### src/rtl/lsu_hs.sv
// Handshaked LSU: OUT/IN/unmapped/misaligned accesses finish in 2 cycles (o_done after accept); DMEM waits on i_mem_ack.
// Requests are taken only in IDLE and o_busy stalls the core; LSU_TIMEOUT_EN builds the ack timeout abort.
module lsu_hs #(
  parameter int N_OUT_WORDS = 16,
  parameter int N_IN_WORDS  = 2,
  parameter int DMEM_AW     = 13,
  parameter int TIMEOUT     = 255
) (
  input  logic                      i_clk,
  input  logic                      i_rst,
  input  logic                      i_req_valid,
  input  logic                      i_wren,
  input  logic [2:0]                i_func3,
  input  logic [31:0]               i_addr,
  input  logic [31:0]               i_st_data,
  output logic                      o_busy,
  output logic                      o_done,
  output logic [31:0]               o_ld_data,
  output logic                      o_misalign,
  output logic                      o_timeout,
  output logic [DMEM_AW-1:0]        o_mem_addr,
  output logic [31:0]               o_mem_wdata,
  output logic [3:0]                o_mem_bmask,
  output logic                      o_mem_wren,
  output logic                      o_mem_rden,
  input  logic [31:0]               i_mem_rdata,
  input  logic                      i_mem_ack,
  input  logic [31:0]               i_io_sw,
  input  logic [31:0]               i_io_btn,
  output logic [32*N_OUT_WORDS-1:0] o_io_out
);

  typedef enum logic [1:0] {IDLE, MEM, DONE} state_t;

  localparam logic [15:0] TO_LAST = 16'(TIMEOUT - 1);

  state_t      state;
  logic [31:0] sw_q, btn_q;
  logic [31:0] out_q [N_OUT_WORDS];
  logic [1:0]  b_q;
  logic [2:0]  f3_q;

  logic [1:0]  size, b;
  logic        misal, is_dmem, is_out, is_in;
  logic [3:0]  st_mask;
  logic [31:0] st_wdata, out_rd, in_rd;
  logic [3:0]  out_idx;
  logic [2:0]  in_idx;

  assign size    = i_func3[1:0];
  assign b       = i_addr[1:0];
  assign is_dmem = (i_addr[15:13] == 3'b001);
  assign is_out  = (i_addr[15:6] == 10'h1C0);
  assign is_in   = (i_addr[15:5] == 11'h3C0);
  assign out_idx = i_addr[5:2] & 4'(N_OUT_WORDS - 1);
  assign in_idx  = i_addr[4:2];

  function automatic logic [31:0] extract(input logic [31:0] w, input logic [1:0] sb,
                                          input logic [2:0] f3);
    logic [31:0] sh;
    sh = w >> {sb, 3'b000};
    case (f3[1:0])
      2'b00:   extract = f3[2] ? {24'h0, sh[7:0]}  : {{24{sh[7]}}, sh[7:0]};
      2'b01:   extract = f3[2] ? {16'h0, sh[15:0]} : {{16{sh[15]}}, sh[15:0]};
      default: extract = sh;
    endcase
  endfunction

  always_comb begin
    misal    = 1'b0;
    st_mask  = 4'b0000;
    st_wdata = i_st_data;
    case (size)
      2'b00: begin st_mask = 4'b0001 << b; st_wdata = {4{i_st_data[7:0]}}; end
      2'b01: begin
        misal    = b[0];
        st_mask  = b[1] ? 4'b1100 : 4'b0011;
        st_wdata = {2{i_st_data[15:0]}};
      end
      2'b10: begin misal = |b; st_mask = 4'b1111; end
      default: misal = 1'b1;
    endcase
  end

  always_comb begin
    out_rd = '0;
    for (int k = 0; k < N_OUT_WORDS; k++)
      if (out_idx == 4'(k)) out_rd = out_q[k];
    in_rd = '0;
    if (in_idx == 3'd0 && N_IN_WORDS > 0) in_rd = sw_q;
    if (in_idx == 3'd1 && N_IN_WORDS > 1) in_rd = btn_q;
  end

  for (genvar g = 0; g < N_OUT_WORDS; g++) begin : g_out
    assign o_io_out[32*g +: 32] = out_q[g];
  end

`ifdef LSU_TIMEOUT_EN
  logic [15:0] to_cnt;
  logic        to_q;
  assign o_timeout = to_q;
`else
  assign o_timeout = 1'b0;
`endif

  logic unused_ok;
  assign unused_ok = ^{i_addr[31:16], TO_LAST};

  always_ff @(posedge i_clk) begin
    if (i_rst) begin
      state       <= IDLE;
      sw_q        <= '0;
      btn_q       <= '0;
      b_q         <= '0;
      f3_q        <= '0;
      o_busy      <= 1'b0;
      o_done      <= 1'b0;
      o_ld_data   <= '0;
      o_misalign  <= 1'b0;
      o_mem_addr  <= '0;
      o_mem_wdata <= '0;
      o_mem_bmask <= '0;
      o_mem_wren  <= 1'b0;
      o_mem_rden  <= 1'b0;
      for (int k = 0; k < N_OUT_WORDS; k++) out_q[k] <= '0;
`ifdef LSU_TIMEOUT_EN
      to_cnt      <= '0;
      to_q        <= 1'b0;
`endif
    end else begin
      sw_q   <= i_io_sw;
      btn_q  <= i_io_btn;
      o_done <= 1'b0;
      case (state)
        IDLE: if (i_req_valid) begin
          b_q  <= b;
          f3_q <= i_func3;
          if (misal || !is_dmem) begin
            // Single-cycle path: side effect and result both land on this edge.
            state      <= DONE;
            o_done     <= 1'b1;
            o_misalign <= misal;
            o_ld_data  <= '0;
            if (!misal && !i_wren) begin
              if (is_out)     o_ld_data <= extract(out_rd, b, i_func3);
              else if (is_in) o_ld_data <= extract(in_rd, b, i_func3);
            end
            if (!misal && i_wren && is_out)
              for (int k = 0; k < N_OUT_WORDS; k++)
                if (out_idx == 4'(k))
                  for (int j = 0; j < 4; j++)
                    if (st_mask[j]) out_q[k][8*j +: 8] <= st_wdata[8*j +: 8];
          end else begin
            state       <= MEM;
            o_busy      <= 1'b1;
            o_mem_addr  <= {i_addr[DMEM_AW-1:2], 2'b00};
            o_mem_wdata <= st_wdata;
            o_mem_bmask <= st_mask;
            o_mem_wren  <= i_wren;
            o_mem_rden  <= !i_wren;
`ifdef LSU_TIMEOUT_EN
            to_cnt      <= '0;
`endif
          end
        end
        MEM: begin
          if (i_mem_ack) begin
            state      <= DONE;
            o_done     <= 1'b1;
            o_busy     <= 1'b0;
            o_mem_wren <= 1'b0;
            o_mem_rden <= 1'b0;
            o_ld_data  <= o_mem_rden ? extract(i_mem_rdata, b_q, f3_q) : '0;
          end
`ifdef LSU_TIMEOUT_EN
          else if (to_cnt == TO_LAST) begin
            state      <= DONE;
            o_done     <= 1'b1;
            o_busy     <= 1'b0;
            o_mem_wren <= 1'b0;
            o_mem_rden <= 1'b0;
            o_ld_data  <= '0;
            to_q       <= 1'b1;
          end else begin
            to_cnt <= to_cnt + 16'd1;
          end
`endif
        end
        default: begin
          state      <= IDLE;
          o_ld_data  <= '0;
          o_misalign <= 1'b0;
`ifdef LSU_TIMEOUT_EN
          to_q       <= 1'b0;
`endif
        end
      endcase
    end
  end

endmodule

### config.mk
export PLATFORM = ihp-sg13g2
export DESIGN_NAME = lsu_hs
export DESIGN_NICKNAME = d
export VERILOG_FILES = /design/src/rtl/lsu_hs.sv
export SDC_FILE = /design/constraint.sdc
export NUM_CORES = 1
export LEC_CHECK = 0
export BUFFER_PORTS_ARGS = -buffer_cell sg13g2_buf_2
export CORE_MARGIN = 20
export CORE_UTILIZATION = 40
export CTS_CLUSTER_SIZE = 8
export DETAILED_ROUTE_END_ITERATION = 6
export GPL_TIMING_DRIVEN = 0
export PLACE_DENSITY = 0.69
export SLEW_MARGIN = 20
export SYNTH_ARGS = -nofsm -noshare
export SYNTH_HDL_FRONTEND = slang
export SYNTH_SLANG_ARGS = --single-unit
### constraint.sdc
create_clock -name i_clk -period 1.4 [get_ports i_clk]
set_input_delay 0.07 -clock i_clk [delete_from_list [all_inputs] [get_ports i_clk]]
set_output_delay 0.07 -clock i_clk [all_outputs]
set_load 0.05 [all_outputs]
### ihp-sg13g2_excerpts/config.mk
# Excerpt of ihp-sg13g2/config.mk
# A value set with ?= is a default, which the design's own settings replace.
export DONT_USE_CELLS += \
sg13g2_lgcp_1 \
sg13g2_sighold \
sg13g2_slgcp_1 \
sg13g2_dfrbp_2
export IO_PLACER_V ?= Metal2
export IO_PLACER_H ?= Metal3
export CORE_MARGIN ?= 17.5
export PLACE_DENSITY ?= 0.65
export MIN_ROUTING_LAYER    ?= Metal2
export MAX_ROUTING_LAYER    ?= Metal5
### ihp-sg13g2_excerpts/tech.lef
# Excerpt of ihp-sg13g2/lef/sg13g2_tech.lef
LAYER Metal1
  TYPE ROUTING ;
  DIRECTION HORIZONTAL ;
  PITCH 0.42 ;
  WIDTH 0.16 ;
END Metal1
LAYER Metal2
  TYPE ROUTING ;
  DIRECTION VERTICAL ;
  PITCH 0.48 ;
  WIDTH 0.20 ;
END Metal2
LAYER Metal3
  TYPE ROUTING ;
  DIRECTION HORIZONTAL ;
  PITCH 0.42 ;
  WIDTH 0.20 ;
END Metal3
LAYER Metal4
  TYPE ROUTING ;
  DIRECTION VERTICAL ;
  PITCH 0.48 ;
  WIDTH 0.20 ;
END Metal4
LAYER Metal5
  TYPE ROUTING ;
  DIRECTION HORIZONTAL ;
  PITCH 0.42 ;
  WIDTH 0.20 ;
END Metal5
# Excerpt of ihp-sg13g2/lef/sg13g2_stdcell.lef
SITE CoreSite
  CLASS CORE ;
  SIZE 0.48 BY 3.78 ;
END CoreSite
### ihp-sg13g2_excerpts/setRC.tcl
# Excerpt of ihp-sg13g2/setRC.tcl
# kohm/um and pF/um, for estimates until the routed wires are extracted.
set_layer_rc -layer Metal2 -resistance 2.53519E-03 -capacitance 1.69121E-04
set_layer_rc -layer Metal3 -resistance 1.54329E-03 -capacitance 1.82832E-04
set_layer_rc -layer Metal4 -resistance 6.31424E-04 -capacitance 1.66454E-04
set_layer_rc -layer Metal5 -resistance 6.84051E-04 -capacitance 8.57431E-05
set_wire_rc -signal -resistance 2.07259E-03 -capacitance 1.73072E-04
set_wire_rc -clock -resistance 2.48603E-03 -capacitance 1.44812E-04
### ihp-sg13g2_excerpts/cells.lib
/* An excerpt, not the whole library; the values are those that the flow read. It holds, for a
   selection of cell families, the type with the most instances after synthesis (run 1). It also
   covers part of the worst setup path after synthesis (run 1). Delay tables are given for some arcs
   of that path. Other cells, attributes and tables are omitted. */
/* ihp-sg13g2/lib/sg13g2_stdcell_typ_1p20V_25C.lib */
library (sg13g2_stdcell_typ_1p20V_25C) {
  delay_model : table_lookup;
  capacitive_load_unit (1,pf);
  leakage_power_unit : "1pW";
  time_unit : "1ns";
  voltage_unit : "1V";
  input_threshold_pct_fall : 50;
  input_threshold_pct_rise : 50;
  nom_temperature : 25;
  nom_voltage : 1.2;
  output_threshold_pct_fall : 50;
  output_threshold_pct_rise : 50;
  slew_lower_threshold_pct_fall : 20;
  slew_lower_threshold_pct_rise : 20;
  slew_upper_threshold_pct_fall : 80;
  slew_upper_threshold_pct_rise : 80;
  operating_conditions (sg13g2_stdcell_typ_1p20V_25C) {
    process : 1;
    temperature : 25;
    voltage : 1.2;
  }
  lu_table_template (TIMING_DELAY_7x7ds1) {
    variable_1 : input_net_transition;
    variable_2 : total_output_net_capacitance;
  }
  cell (sg13g2_a21oi_1) {
    area : 9.072;
    cell_leakage_power : 114.477;
    pin (Y) {
      direction : "output";
      function : "!((A1*A2)+B1)";
    }
    pin (A1) {
      direction : "input";
      capacitance : 0.00301392;
    }
    pin (A2) {
      direction : "input";
      capacitance : 0.00304949;
    }
    pin (B1) {
      direction : "input";
      capacitance : 0.00287829;
    }
  }
  cell (sg13g2_buf_1) {
    area : 7.2576;
    cell_leakage_power : 110.317;
    pin (X) {
      direction : "output";
      function : "A";
    }
    pin (A) {
      direction : "input";
      capacitance : 0.00226339;
    }
  }
  cell (sg13g2_dfrbpq_1) {
    area : 48.9888;
    cell_leakage_power : 510.516;
    pin (Q) {
      direction : "output";
      function : "IQ";
      timing () {
        related_pin : "CLK";
        timing_sense : non_unate;
        timing_type : rising_edge;
        cell_fall (TIMING_DELAY_7x7ds1) {
          index_1 ("0.0186, 0.0966, 0.174, 0.3294, 0.6408, 1.263, 2.5074");
          index_2 ("0.001, 0.0234, 0.039, 0.0648, 0.108, 0.18, 0.3");
          values ( \
            "0.154285, 0.209118, 0.243731, 0.300859, 0.396453, 0.555453, 0.820278", \
            "0.191894, 0.246853, 0.281603, 0.338701, 0.434144, 0.593605, 0.857955", \
            "0.217177, 0.272107, 0.306819, 0.363899, 0.459339, 0.618299, 0.883161", \
            "0.253708, 0.308658, 0.343414, 0.400468, 0.495945, 0.654813, 0.919667", \
            "0.304544, 0.359502, 0.394272, 0.451322, 0.546755, 0.705678, 0.97054", \
            "0.373717, 0.428682, 0.463415, 0.520528, 0.615938, 0.774976, 1.03977", \
            "0.460282, 0.51517, 0.549932, 0.607023, 0.702482, 0.861511, 1.12629" \
          );
        }
      }
    }
    pin (CLK) {
      direction : "input";
      capacitance : 0.00276968;
    }
    pin (D) {
      direction : "input";
      capacitance : 0.00141962;
    }
    pin (RESET_B) {
      direction : "input";
      capacitance : 0.00508666;
    }
    ff (IQ,IQN) {
      clear : "RESET_B'";
      clocked_on : "CLK";
      next_state : "D";
    }
  }
  cell (sg13g2_nand2_1) {
    area : 7.2576;
    cell_leakage_power : 81.2456;
    pin (Y) {
      direction : "output";
      function : "!(A*B)";
    }
    pin (A) {
      direction : "input";
      capacitance : 0.00288593;
    }
    pin (B) {
      direction : "input";
      capacitance : 0.00297812;
    }
  }
  cell (sg13g2_nand2b_1) {
    area : 9.072;
    pin (Y) {
      direction : "output";
      function : "!(!A_N*B)";
      timing () {
        related_pin : "A_N";
        timing_sense : positive_unate;
        timing_type : combinational;
        cell_rise (TIMING_DELAY_7x7ds1) {
          index_1 ("0.0186, 0.0966, 0.174, 0.3294, 0.6408, 1.263, 2.5074");
          index_2 ("0.001, 0.0234, 0.039, 0.0648, 0.108, 0.18, 0.3");
          values ( \
            "0.0520899, 0.117563, 0.161084, 0.23316, 0.35317, 0.5536, 0.887144", \
            "0.0854411, 0.151485, 0.195193, 0.267197, 0.387421, 0.587662, 0.921631", \
            "0.106475, 0.173123, 0.216762, 0.288729, 0.409, 0.609352, 0.943071", \
            "0.136113, 0.205001, 0.248552, 0.320037, 0.440378, 0.640785, 0.97438", \
            "0.176159, 0.251246, 0.294552, 0.365985, 0.48575, 0.68581, 1.01954", \
            "0.230913, 0.318409, 0.361631, 0.432675, 0.552261, 0.75204, 1.08467", \
            "0.301708, 0.409804, 0.456663, 0.529058, 0.649462, 0.848381, 1.18183" \
          );
        }
      }
    }
    pin (A_N) {
      direction : "input";
      capacitance : 0.00224218;
    }
    pin (B) {
      direction : "input";
      capacitance : 0.00302537;
    }
  }
  cell (sg13g2_o21ai_1) {
    area : 9.072;
    cell_leakage_power : 126.64;
    pin (Y) {
      direction : "output";
      function : "!((A1+A2)*B1)";
    }
    pin (A1) {
      direction : "input";
      capacitance : 0.00337155;
    }
    pin (A2) {
      direction : "input";
      capacitance : 0.0033406;
    }
    pin (B1) {
      direction : "input";
      capacitance : 0.00320963;
    }
  }
}
After elaboration in Yosys (flattened, before gate mapping)
Memory sizes are Yosys's and may differ from the RTL's.
Index checks and enable logic that the tools add are counted.
{"block": "totals", "ff_bits": 155, "in_bits": 168, "latchBits": 0, "rom_bits": 0, "memories": 1, "out_inout_bits": 599, "elab_cells": 710, "ram_bits": 512}
{"name": "out_q", "depth": 16, "width": 32, "read_ports": 16, "rd_clocked_by_memory_dff": 0, "wr": 16, "line": "39", "text": "logic [31:0] out_q [N_OUT_WORDS];"}
{"block": "classes", "bitwise": 66, "shifts": 4, "add_sub_neg": 0, "mux": 578, "n_div": 0, "n_reduce_logical": 20, "multipliers": 0, "n_lt_le_gt_ge": 0, "eq_ne": 27}
{"op": "two-way mux 32 bit", "n": 31}
{"op": "two-way mux 8 bit", "n": 64}
{"op": "two-way mux 1 bit", "n": 466}
{"op": "one-hot mux 32 bit (2 select lines)", "n": 5}
{"op": ">> shifter 32 x 5 -> 32 bit", "n": 3}
{"op": "bitwise OR 1 bit", "n": 64}
{"op": "== test 4 bit (second input constant)", "n": 8}
{"op": "== test 4 x 3 -> 1 bit (second input constant)", "n": 4}
{"op": "one-hot mux 4 bit (3 select lines)", "n": 1}
{"op": "== test 11 x 10 -> 1 bit (second input constant)", "n": 1}
{"op": "== test 10 x 9 -> 1 bit (second input constant)", "n": 1}
{"op": "one-hot mux 1 bit (2 select lines)", "n": 5}
{"op": "AND reduction 3 bit", "n": 3}
{"op": "== test 4 x 2 -> 1 bit (second input constant)", "n": 2}
{"op": "inequality test 2 bit (second input constant)", "n": 4}
{"op": "== test 2 x 1 -> 1 bit (second input constant)", "n": 3}
{"op": "== test 3 x 1 -> 1 bit (second input constant)", "n": 2}
{"op": "logical NOT 2 bit", "n": 3}
{"op": "two-way mux 2 bit", "n": 3}
{"op": "== test 4 x 1 -> 1 bit (second input constant)", "n": 1}
{"op": "logical NOT 4 bit", "n": 1}
{"op": "two-way mux 4 bit", "n": 1}
{"op": "one-hot mux 2 bit (2 select lines)", "n": 1}
{"op": "AND reduction 2 bit", "n": 2}
{"op": "other kinds (11)", "n": 16}

Logic depth before layout (Yosys ltp)
Gate-level depths: netlist (run 1).
{"block": "logic_depth", "word_depth": 25, "mapped_depth": 14}

Least setup slack after synthesis (run 1)
No wires, ideal clock.
{"block": "synth_timing", "kind": "reg2reg", "from": "mem out_q[13][7], in the netlist out_q[1][167]", "to": "reg o_ld_data[10]", "path_buffers": 1, "t_arrival_ns": 1.404, "stages_incl_launch_ff": 10, "slack_ns": -0.142, "setup_ns": 0.138, "period_less_slack_ns": 1.542, "t_required_ns": 1.262, "cell_sequence": "dfrbpq_1 -> mux2_1 -> mux2_1 -> a221oi_1 -> nand4_1 -> mux4_1 -> a22oi_1 -> nand2b_1 -> buf_4 -> a221oi_1"}
{"element": "from (decl)", "line": "39"}
{"element": "to (signal assigned)", "line": "145", "text": "if (is_out) o_ld_data <= extract(out_rd, b, i_func3);"}
{"element": "to (signal assigned)", "line": "146", "text": "else if (is_in) o_ld_data <= extract(in_rd, b, i_func3);"}
{"element": "to (signal assigned)", "line": "173", "text": "o_ld_data <= o_mem_rden ? extract(i_mem_rdata, b_q, f3_q) : '0;"}
{"element": "to (decl)", "line": "18", "text": "output logic [31:0] o_ld_data,"}

Final worst setup path (run 1)
{"block": "layout_timing", "from": "in i_addr[2]", "to": "reg o_ld_data[14]"}
{"block": "layout_between", "elab_chain_len": 25}
{"element": "from (decl)", "line": "14", "text": "input logic [31:0] i_addr,"}
{"element": "logical NOT 4 bit", "line": "88", "text": "if (out_idx == 4'(k)) out_rd = out_q[k];"}
{"element": "two-way mux 32 bit (16 in a row)", "line": "88"}
{"element": ">> shifter 32 x 5 -> 32 bit", "line": "61", "text": "sh = w >> {sb, 3'b000};"}
{"element": "two-way mux 32 bit, on equally long branches", "line": "64, 63"}
{"element": "one-hot mux 32 bit (2 select lines)", "line": "62", "text": "case (f3[1:0])"}
{"element": "two-way mux 32 bit *", "line": "145"}
{"element": "two-way mux 32 bit *", "line": "144", "text": "if (!misal && !i_wren) begin"}
{"element": "two-way mux 32 bit *", "line": "138", "text": "if (misal || !is_dmem) begin"}
{"element": "two-way mux 32 bit *", "line": "135", "text": "IDLE: if (i_req_valid) begin"}
{"element": "one-hot mux 32 bit (2 select lines) *", "line": "134", "text": "case (state)"}
Mark *: on every way between the ends. The rest lies on a longest branch, timed or not. The select of a mux whose other input is x is not followed.
A chain may end at the register's enable or synchronous reset.

The excerpt's cells in the synthesized netlist (run 1)
{"cell_type": "nand2_1", "n": 697, "area_um2": 5058.5}
{"cell_type": "dfrbpq_1", "n": 667, "area_um2": 32675.5}
{"cell_type": "o21ai_1", "n": 463, "area_um2": 4200.3}
{"cell_type": "a21oi_1", "n": 341, "area_um2": 3093.6}
{"cell_type": "buf_1", "n": 283, "area_um2": 2053.9}
{"cell_type": "nand2b_1", "n": 48, "area_um2": 435.5}
{"cell_type": "other types (33)", "n": 1543, "area_um2": 16976.9}
{"cell_type": "all cells", "n": 4042, "area_um2": 64494.2}

Cell delays on the worst setup path before layout (run 1)
No wires, ideal clock.
{"block": "synth_path_start", "kind": "reg2reg", "launch_clk_at_ns": 0.0000}
{"cell_type": "dfrbpq_1", "arc": "CLK->Q", "edge_in_out": "rise->fall", "input_slew_ns": 0.0000, "load_pF": 0.0557, "arc_delay_ns": 0.2716, "t_out_ns": 0.2716}
{"cell_type": "mux2_1", "arc": "A1->X", "edge_in_out": "fall->fall", "input_slew_ns": 0.1748, "load_pF": 0.0028, "arc_delay_ns": 0.1593, "t_out_ns": 0.4310}
{"cell_type": "mux2_1", "arc": "A1->X", "edge_in_out": "fall->fall", "input_slew_ns": 0.0400, "load_pF": 0.0030, "arc_delay_ns": 0.1122, "t_out_ns": 0.5432}
{"cell_type": "a221oi_1", "arc": "A2->Y", "edge_in_out": "fall->rise", "input_slew_ns": 0.0356, "load_pF": 0.0031, "arc_delay_ns": 0.1441, "t_out_ns": 0.6873}
{"cell_type": "nand4_1", "arc": "D->Y", "edge_in_out": "rise->fall", "input_slew_ns": 0.1096, "load_pF": 0.0081, "arc_delay_ns": 0.1696, "t_out_ns": 0.8570}
{"cell_type": "mux4_1", "arc": "A0->X", "edge_in_out": "fall->fall", "input_slew_ns": 0.1324, "load_pF": 0.0090, "arc_delay_ns": 0.2319, "t_out_ns": 1.0889}
{"cell_type": "a22oi_1", "arc": "B1->Y", "edge_in_out": "fall->rise", "input_slew_ns": 0.0571, "load_pF": 0.0023, "arc_delay_ns": 0.0798, "t_out_ns": 1.1686}
{"cell_type": "nand2b_1", "arc": "A_N->Y", "edge_in_out": "rise->rise", "input_slew_ns": 0.0650, "load_pF": 0.0039, "arc_delay_ns": 0.0803, "t_out_ns": 1.2490}
{"cell_type": "buf_4", "arc": "A->X", "edge_in_out": "rise->rise", "input_slew_ns": 0.0397, "load_pF": 0.0185, "arc_delay_ns": 0.0965, "t_out_ns": 1.3455}
{"cell_type": "a221oi_1", "arc": "B2->Y", "edge_in_out": "rise->fall", "input_slew_ns": 0.0366, "load_pF": 0.0014, "arc_delay_ns": 0.0587, "t_out_ns": 1.4042}
{"block": "synth_capture", "t_arrival_ns": 1.4042, "t_required_ns": 1.2622, "slack_ns": -0.1420}

==> impl_metrics.tcl, run 1 <==
set metrics [dict create \
    antenna_found_initial 3 \
    worst_pin_slew_ps 496 \
    drc_errors 2 \
    ioPinCount 767 \
    core_um2 159000 \
    yosysTopAreaCell "dfrbpq_1" \
    cp.required_ps 1610 \
    detail-route-antenna-nets 0 \
    grt_pass1_wl_um 406000 \
    slew_viol_final 0 \
    whs_ps 81.2 \
    synth_ff_type "dfrbpq_1" \
    endpoint_kind "flop" \
    area.growth.synth_to_final_pct 52.0 \
    holdPathStages 5 \
    synth_cell_types 39 \
    ys_seq_elements 667 \
    rr_endpoint "o_ld_data[18]" \
    nWellTaps 0 \
    drive_gt1_share_pct 31.8 \
    p_per_area_nw_per_um2 491 \
    status "finished, violations left" \
    grt_start_max_net_pins 17 \
    drtIter0Drc 5468 \
    holdCritStartpoint "i_mem_rdata[24]" \
    io_buffers 731 \
    cts_max_level 4 \
    clk_latency_ps 360 \
    final-hold-violation-count 0 \
    p_leak_nw 4770 \
    syn_inst 4042 \
    fin_worst_skew_ps 10.0 \
    setup_viol 490 \
    synth_area_um2 64500 \
    rsz0062_at_grt "yes" \
    grt_usage_pct 19.8 \
    whs_endpoint "o_ld_data[24]" \
    grt_use_metal4_pct 6.56 \
    top_usage_layer "Metal2" \
    clock_path_buffers 3 \
    gr-total-overflow 0 \
    wirelength_um 317000 \
    violations "DRC, fanout limit, setup timing" \
    reg2regPathDepth 10 \
    cap_violations 0 \
    cp.arrival_ps 2110 \
    cts.clk_slew.worst_paths_ps 30 \
    hold_class "input port to flop" \
    firstDrtPassIters 7 \
    fp.dieH_um 442 \
    via_per_inst 7.01 \
    reg2reg_from "out_q[0][55]" \
    wl_per_cell_um 51.0 \
    dr_total_vias 43529 \
    root_buffer "buf_16" \
    reg2reg_slack_ps -450 \
    synth_area_leaders "dfrbpq_1, nand2_1, o21ai_1" \
    synth_top_area_share_pct 50.7 \
    setup_ws_ps -506 \
    max-vdd-ir-drop_mv 32.8 \
    grt_pass1_vias 39411 \
    synth_warnings 1 \
    num_rows 105 \
    design.die.area_um2 195000 \
    path_class "input port to flop" \
    fin_nets 6369 \
    grt_use_metal2_pct 40.8 \
    numCtsBuffers 101 \
    cts_tree "built" \
    drv_fanout 1 \
    die_x_um 442 \
    start_kind "input port" \
    post-route-min-period_ps 1910 \
    max_slew_margin_pct 80.2 \
    grt_use_metal3_pct 31.1 \
    clkSinkCount 667 \
    final.period_utilization_pct 136 \
    post-dp-hpwl_um 249000 \
    synth_area_per_cell_um2 16.0 \
    cp_max_fo 8 \
    finalSetupTns_ps -101600 \
    initial_core_util_pct 40.5 \
    globalplace.congestion 0.636 \
    fmax_mhz 525 \
    yosysSeqAreaShare_pct 50.7 \
]
## state kept, by name (all words and copies together), names as in the netlist, 2 cells and up
signal / flops
o_ld_data: 32
o_mem_bmask: 4
out_q: 512
b_q: 2
f3_q: 3
state: 2
sw_q: 32
o_mem_addr: 11
o_mem_wdata: 32
btn_q: 32
## worst max-delay path, cell delays in order
cell,delay (ps)
buf_16,60
buf_16,70
buf_16,70
buf_8,70
nor2b_1,70
buf_1,240
buf_2,200
buf_1,260
a22oi_1,190
nor2_1,100
or4_1,130
buf_8,80
nand4_1,190
and4_1,170
a221oi_1,140
## synthesized netlist by cell type, drive strengths merged (45+ instances only)
| cell | count |
|---|---|
| nand2 | 699 |
| dfrbpq | 667 |
| buf | 517 |
| o21ai | 463 |
| a21oi | 341 |
| nand3 | 306 |
| a22oi | 204 |
| nor2 | 161 |
| nor2b | 115 |
| mux2 | 108 |
| and2 | 72 |
| or2 | 59 |
| a221oi | 51 |
| nand2b | 49 |
| nand4 | 48 |
| nor3 | 45 |
## stage by stage
step,power [mW],cell area (µm²),cells,util (%),worst slack [ps]
after global placement,28.9,76800,5441,48.2,-1470
final,48.2,98000,6213,61.6,-506
after floorplan,27.7,70100,4710,-,-56.7
after global routing,48.7,98000,6213,61.6,-512
after detailed placement,29.1,78900,5730,49.5,-2980
after CTS,47.5,95200,6152,59.8,-416
## where the power goes
part	switching [mW]	internal, mW
Clock	6.38	11.8
Sequential	0.0514	26.0
Combinational	2.51	1.42
Total	8.95	39.2
## cell families (layout without fill, tap and decap cells)
group / Yosys count / count (layout) / share of synthesized area (%)
simple gates: 1618 / 1618 / 21.0
compound gates: 1092 / 1092 / 16.5
flops: 667 / 667 / 50.7
buf+inv: 547 / 2049 / 8.34
mux: 115 / 115 / 3.45
other cells: 2 / 671 / 0.0225
xor+xnor: 1 / 1 / 0.0225
## worst max-delay path by stage
stage               depth (start not counted)           from  slack, ps       endpoint
floorplan                                  14     i_addr[15]        -60  out_q[0][183]
global placement                           11      i_addr[4]      -1470   o_ld_data[3]
detailed placement                         16      i_addr[4]      -2980   o_ld_data[3]
CTS                                         9  out_q[0][151]       -420   o_ld_data[9]
global route                               10   out_q[1][55]       -510  o_ld_data[18]
finish                                     15      i_addr[2]       -510  o_ld_data[14]
## metal layers
metal / routed length [µm] / share of wire, %
Metal2: 122000 / 38
Metal3: 134000 / 42
Metal4: 49800 / 16
Metal5: 11300 / 3.6
## cell usage in the layout (no fill, tap or decap), drive strengths merged
cell,n
nand3,306
o21ai,463
a21o,33
nor2b,115
or4,8
dfrbpq,667
nor3,45
and2,72
or3,7
tielo,3
nor2,161
a22oi,204
a21oi,341
nand2,699
nor4,14
a221oi,51
mux4,7
tiehi,667
nand4,48
dlygate4sd3,77
xor2,1
antennanp,1
nand3b,7
or2,59
nand2b,49
and3,16
mux2,108
buf,1942
inv,30
and4,12
## final cells by class
type / instances / area, µm²
sequential: 667 / 32700
fill: 7702 / 61200
timing repair buffer: 1443 / 19100
inverter: 30 / 203
buffer: 462 / 7640
clock buffer: 114 / 5170
antenna: 1 / 5.44
tie: 670 / 4860
multi-input combinational: 2826 / 28300
## repair_timing
| action | 4_1_cts | 5_1_grt |
|---|---|---|
| cloned | 0 | 0 |
| hold buffers | 77 | 0 |
| setup endpoints to repair | 598 | 579 |
| pin swaps | 168 | 161 |
| setup buffers | 270 | 94 |
| gates resized for setup | 1035 | 411 |
| hold endpoints to repair | 77 | 0 |
(Power assumes the default switching activity.)
==> inputs of run 2 (changes only) <==
CAP_MARGIN = 25   (was not set)
SETUP_SLACK_MARGIN = 0.3   (was not set)
==> run 2 against run 1 <==
  * The run ends with fanout limit, setup timing unresolved
  * Flip-flop and latch count stayed put
  * Core utilization is 1.3 points higher
  * Sequential share of layout area is 0.71 points lower
  * Clock-buffer cell count stayed put
  * First-iteration DRC count rose by 1.0%
  * Final cell count grew 0.95%
  * Critical path depth is the same
  * Clock skew grew 7.5 ps
  * Critical path type unchanged
==> impl_metrics.tcl, run 2 (same netlist as run 1, synthesis figures left out) <==
set metrics [dict create \
    cp.arrival_ps 2190 \
    drv_fanout 1 \
    die_x_um 442 \
    cp_max_fo 7 \
    max-vdd-ir-drop_mv 25.4 \
    wl_metal2_um 123000 \
    antenna_found_initial 3 \
    drc_errors 0 \
    dr_total_vias 44092 \
    drtIter0Drc 5525 \
    cts_max_level 4 \
    final_cell_mix "buf_2, tiehi, dfrbpq_1" \
    core_um2 159000 \
    hold_class "input port to flop" \
    post-route-min-period_ps 1990 \
    fin_nets 6429 \
    grt_start_max_net_pins 17 \
    place_area_um2 79400 \
    drive_gt1_share_pct 33.0 \
    grt_pass1_vias 39121 \
    cp.required_ps 1600 \
    initial_core_util_pct 40.5 \
    start_kind "input port" \
    detail-route-antenna-nets 0 \
    wirelength_um 319000 \
    cts_tree "built" \
    path_class "input port to flop" \
    violations "fanout limit, setup timing" \
    rsz0062_at_grt "yes" \
    reg2reg_from "out_q[1][119]" \
    max_slew_margin_pct 80.7 \
    crit_path_end "o_ld_data[16]" \
    reg2reg_slack_ps -570 \
    nWellTaps 0 \
    final-hold-violation-count 0 \
    layout_commonest_cell "buf_2" \
    area.growth.synth_to_final_pct 55.3 \
    clkSinkCount 667 \
    numCtsBuffers 101 \
    fmax_mhz 504 \
    cts.clk_slew.worst_paths_ps 20 \
    final.period_utilization_pct 142 \
    clock_path_buffers 3 \
    design.die.area_um2 195000 \
    root_buffer "buf_16" \
    ioPinCount 767 \
    startpoint "i_addr[4]" \
    globalplace.congestion 0.641 \
    slew_viol_final 0 \
    metal4_length_um 51100 \
    status "finished, violations left" \
    wl_per_cell_um 50.8 \
    cap_violations 0 \
    post-dp-hpwl_um 249000 \
    grt_pass1_wl_um 403000 \
    p_leak_nw 4720 \
    gr-total-overflow 0 \
    endpoint_kind "flop" \
    largest_reg_flops 512 \
    stdcell_area_um2 100000 \
    reg2regPathDepth 9 \
    grt_usage_pct 19.7 \
    max_flop_register "out_q" \
    io_buffers 731 \
    fin_total_pwr_mw 48.4 \
    setup_viol 612 \
    fin_worst_skew_ps 17.5 \
    num_rows 105 \
    finalSetupTns_ps -170500 \
    setup_ws_ps -585 \
    antenna_cells 0 \
    worst_pin_slew_ps 483 \
    via_per_inst 7.03 \
    clk_latency_ps 360 \
    firstDrtPassIters 7 \
    fp.dieH_um 442 \
    wl_metal3_um 134000 \
    p_per_area_nw_per_um2 483 \
    rr_endpoint "o_ld_data[7]" \
]
-- run 2: cell types whose count changed in the layout (fill, tap and decap cells not counted), moves of 5 or more --
cell | before | now
a21oi_1 | 239 | 215
a21oi_2 | 102 | 126
and2_1 | 58 | 68
and2_2 | 14 | 4
buf_1 | 471 | 455
buf_16 | 295 | 318
buf_2 | 893 | 911
buf_4 | 100 | 89
buf_8 | 183 | 226
nor2_1 | 119 | 108
nor2_2 | 42 | 53
nor2b_1 | 95 | 100
nor2b_2 | 20 | 15
-- run 2: worst min path at each step --
stage,cells after the start,slack (ps),endpoint,start
finish,5,70,o_ld_data[26],i_mem_rdata[26]
global route,3,10,o_mem_wren,i_wren
CTS,3,0.5,o_mem_wren,i_wren
detailed placement,2,220,sw_q[20],i_io_sw[20]
global placement,2,220,sw_q[9],i_io_sw[9]
floorplan,1,160,btn_q[0],i_io_btn[0]
-- run 2: power by group --
group	switching, mW	internal [mW]	total [mW]
combinational	2.56	1.53	4.09
clock	6.44	11.8	18.3
sequential	0.0482	26.0	26.0
total	9.04	39.3	48.4
-- run 2: area by class of cell --
type	instances	area (µm²)
inverter	30	201
sequential	667	32700
buffer	517	8930
tie	670	4860
multi-input combinational	2826	28400
clock buffer	114	5170
fill	7461	59100
timing repair buffer	1448	19800
-- run 2: critical path: stages --
cell and delay [ps]:
buf_8 60, buf_16 80, buf_16 70, buf_1 140, inv_2 140, nor2_1 380, a221oi_1 310, nand4_1 110
buf_4 130, nand4_1 170, buf_8 130, nand4_1 70, buf_4 120, a221oi_1 40, nor4_1 140
-- run 2: per-layer routing --
| layer | global-route usage (%) | part of all wire, % | up-vias |
|---|---|---|---|
| Metal5 | 1.61 | 3.5 | - |
| Metal2 | 40.7 | 38 | 20725 |
| Metal1 | - | - | 18350 |
| Metal4 | 6.42 | 16 | 624 |
| Metal3 | 31.3 | 42 | 4393 |
-- run 2: metrics by stage --
step,hold WS [ps],setup WS (ps),util [%],cells
after floorplan,160,-56.7,-,4710
after global placement,224,-1300,48.6,5441
after detailed placement,224,-2950,49.9,5730
after CTS,0.480,-475,60.2,6157
after global routing,10.8,-581,62.9,6272
final,68.2,-585,62.9,6272
-- run 2: what timing repair did --
| action | CTS | global route |
|---|---|---|
| setup buffers | 239 | 109 |
| gates resized for setup | 1063 | 446 |
| gates cloned | 0 | 0 |
| endpoints found under the setup margin | 655 | 648 |
| hold buffers | 74 | 6 |
| endpoints found under the hold margin | 76 | 6 |
| pin swaps | 176 | 142 |
==> inputs of run 3 (changes only) <==
CORE_UTILIZATION = 50   (was 40)
GPL_TIMING_DRIVEN = not set   (was 0)
PLACE_DENSITY = 0.83   (was 0.69)
==> run 3 against run 2 <==
  * The flow finishes with violations (DRC, fanout limit, setup timing)
  * Global-route usage up 2.6 points
  * Via count rose by 11%
  * Sequential share of layout area up 1.1 points
  * First-iteration DRC count up 45%
  * Flip-flop and latch count stayed put
  * Power barely moved
  * Die area decreased by 18%
  * Combinational power is 7.3% lower
  * Hold slack got worse by 0.69 ps
  * Clock power hardly changed
  * Clock-buffer cell count is the same
==> impl_metrics.tcl, run 3 (same netlist as run 1, synthesis figures left out) <==
set metrics [dict create \
    via_per_inst 7.61 \
    stdcell_count 6451 \
    max-vdd-ir-drop_mv 13.8 \
    final.period_utilization_pct 141 \
    area.growth.synth_to_final_pct 50.5 \
    fillers 4226 \
    metal4_length_um 69300 \
    violations "DRC, fanout limit, setup timing" \
    post-route-min-period_ps 1970 \
    max_slew_margin_pct 81.0 \
    stdcell_area_um2 97100 \
    layout_commonest_cell "buf_2" \
    clock_path_buffers 3 \
    start_kind "flop" \
    firstDrtPassIters 7 \
    final_cell_mix "buf_2, buf_1, tiehi" \
    drc_errors 3 \
    io_buffers 747 \
    whs_ps 67.5 \
    grt_usage_pct 22.3 \
    clk_latency_ps 420 \
    nWellTaps 0 \
    initial_core_util_pct 50.6 \
    worst_pin_slew_ps 476 \
    cts.clk_slew.worst_paths_ps 30 \
    place_area_um2 83600 \
    p_per_area_nw_per_um2 498 \
    grt_pass1_wl_um 387000 \
    ioPinCount 767 \
    numCtsBuffers 101 \
    path_class "flop to flop" \
    wl_metal2_um 118000 \
    setup_viol 483 \
    finalSetupTns_ps -44180 \
    hold_class "input port to flop" \
    final-hold-violation-count 0 \
    design.die.area_um2 159000 \
    p_leak_nw 2990 \
    globalplace.congestion 0.704 \
    fin_nets 6608 \
    slew_viol_final 0 \
    rsz0062_at_grt "yes" \
    num_rows 94 \
    gr-total-overflow 0 \
    seqCellArea_um2 32800 \
    cp.required_ps 1630 \
    dr_total_vias 49120 \
    max_flop_register "out_q" \
    antenna_cells 0 \
    cap_violations 0 \
    antenna_found_initial 0 \
    setup_ws_ps -572 \
    root_buffer "buf_16" \
    clkSinkCount 667 \
    fp.dieH_um 399 \
    drv_fanout 1 \
    drive_gt1_share_pct 34.1 \
    fmax_mhz 507 \
    wl_metal3_um 119000 \
    cp.arrival_ps 2200 \
    cp_max_fo 7 \
    detail-route-antenna-nets 0 \
    drtIter0Drc 8030 \
    place_inst 6079 \
    grt_pass1_vias 41136 \
    status "finished, violations left" \
    core_um2 127000 \
    endpoint_kind "flop" \
    wl_per_cell_um 49.0 \
    fin_worst_skew_ps 77.6 \
    pre_cts_ws_ps -617 \
    post-dp-hpwl_um 212000 \
    grt_start_max_net_pins 17 \
    wirelength_um 316000 \
    cts_max_level 4 \
    largest_reg_flops 512 \
    cts_tree "built" \
    multi_input_comb_area_um2 29000 \
    die_x_um 399 \
]
-- run 3: layout make-up --
| cell class | count | share of cell area (%) |
|---|---|---|
| clock buffer | 114 | 5.33 |
| inverter | 30 | 0.187 |
| multi-input combinational | 2826 | 29.9 |
| sequential | 667 | 33.8 |
| tie | 670 | 5.01 |
| timing repair buffer | 2144 | 25.8 |
-- run 3: power by group --
part	switching [mW]	internal [mW]	total [mW]
combinational	2.41	1.38	3.79
clock	6.67	11.8	18.5
sequential	0.0665	26.0	26.0
-- run 3: final timing paths --
| check | depth (start not counted) | to | from | slack, ps |
|---|---|---|---|---|
| worst min register to register | 2 | o_mem_addr[4] | o_mem_addr[4] | 300 |
| worst max register to register | 11 | o_ld_data[27] | out_q[0][95] | -570 |
| worst max-delay path | 11 | o_ld_data[27] | out_q[0][95] | -570 |
| worst min-delay path | 5 | o_ld_data[25] | i_mem_rdata[25] | 70 |
-- run 3: routing by layer --
layer	global-route usage, %	share of wire (%)	vias up
Metal1	-	-	18665
Metal2	50.8	37	22412
Metal3	32.3	37	6926
Metal4	7.77	22	1117
Metal5	0.836	3.3	-
-- run 3: worst max-delay path: stages, from the launching register on --
cell and delay [ps]:
dfrbpq_2 220, mux2_1 180, a221oi_1 210, buf_1 120
nand4_1 310, buf_4 180, nand4_1 80, buf_1 110
nand4_1 90, buf_4 130, a21oi_2 90, o21ai_1 80
-- run 3: through the flow --
step	utilization [%]	total power, mW
floorplan	-	27.8
global placement	65.6	29.2
detailed placement	65.6	29.2
CTS	73.9	47.1
global route	76.2	48.7
finish	76.2	48.3
-- run 3: timing repair --
item	in CTS	in global routing
setup buffers	103	72
pin swaps	253	205
gates resized for setup	551	388
hold buffers	83	0
hold endpoints to repair	85	0
endpoints found under the setup margin	590	604
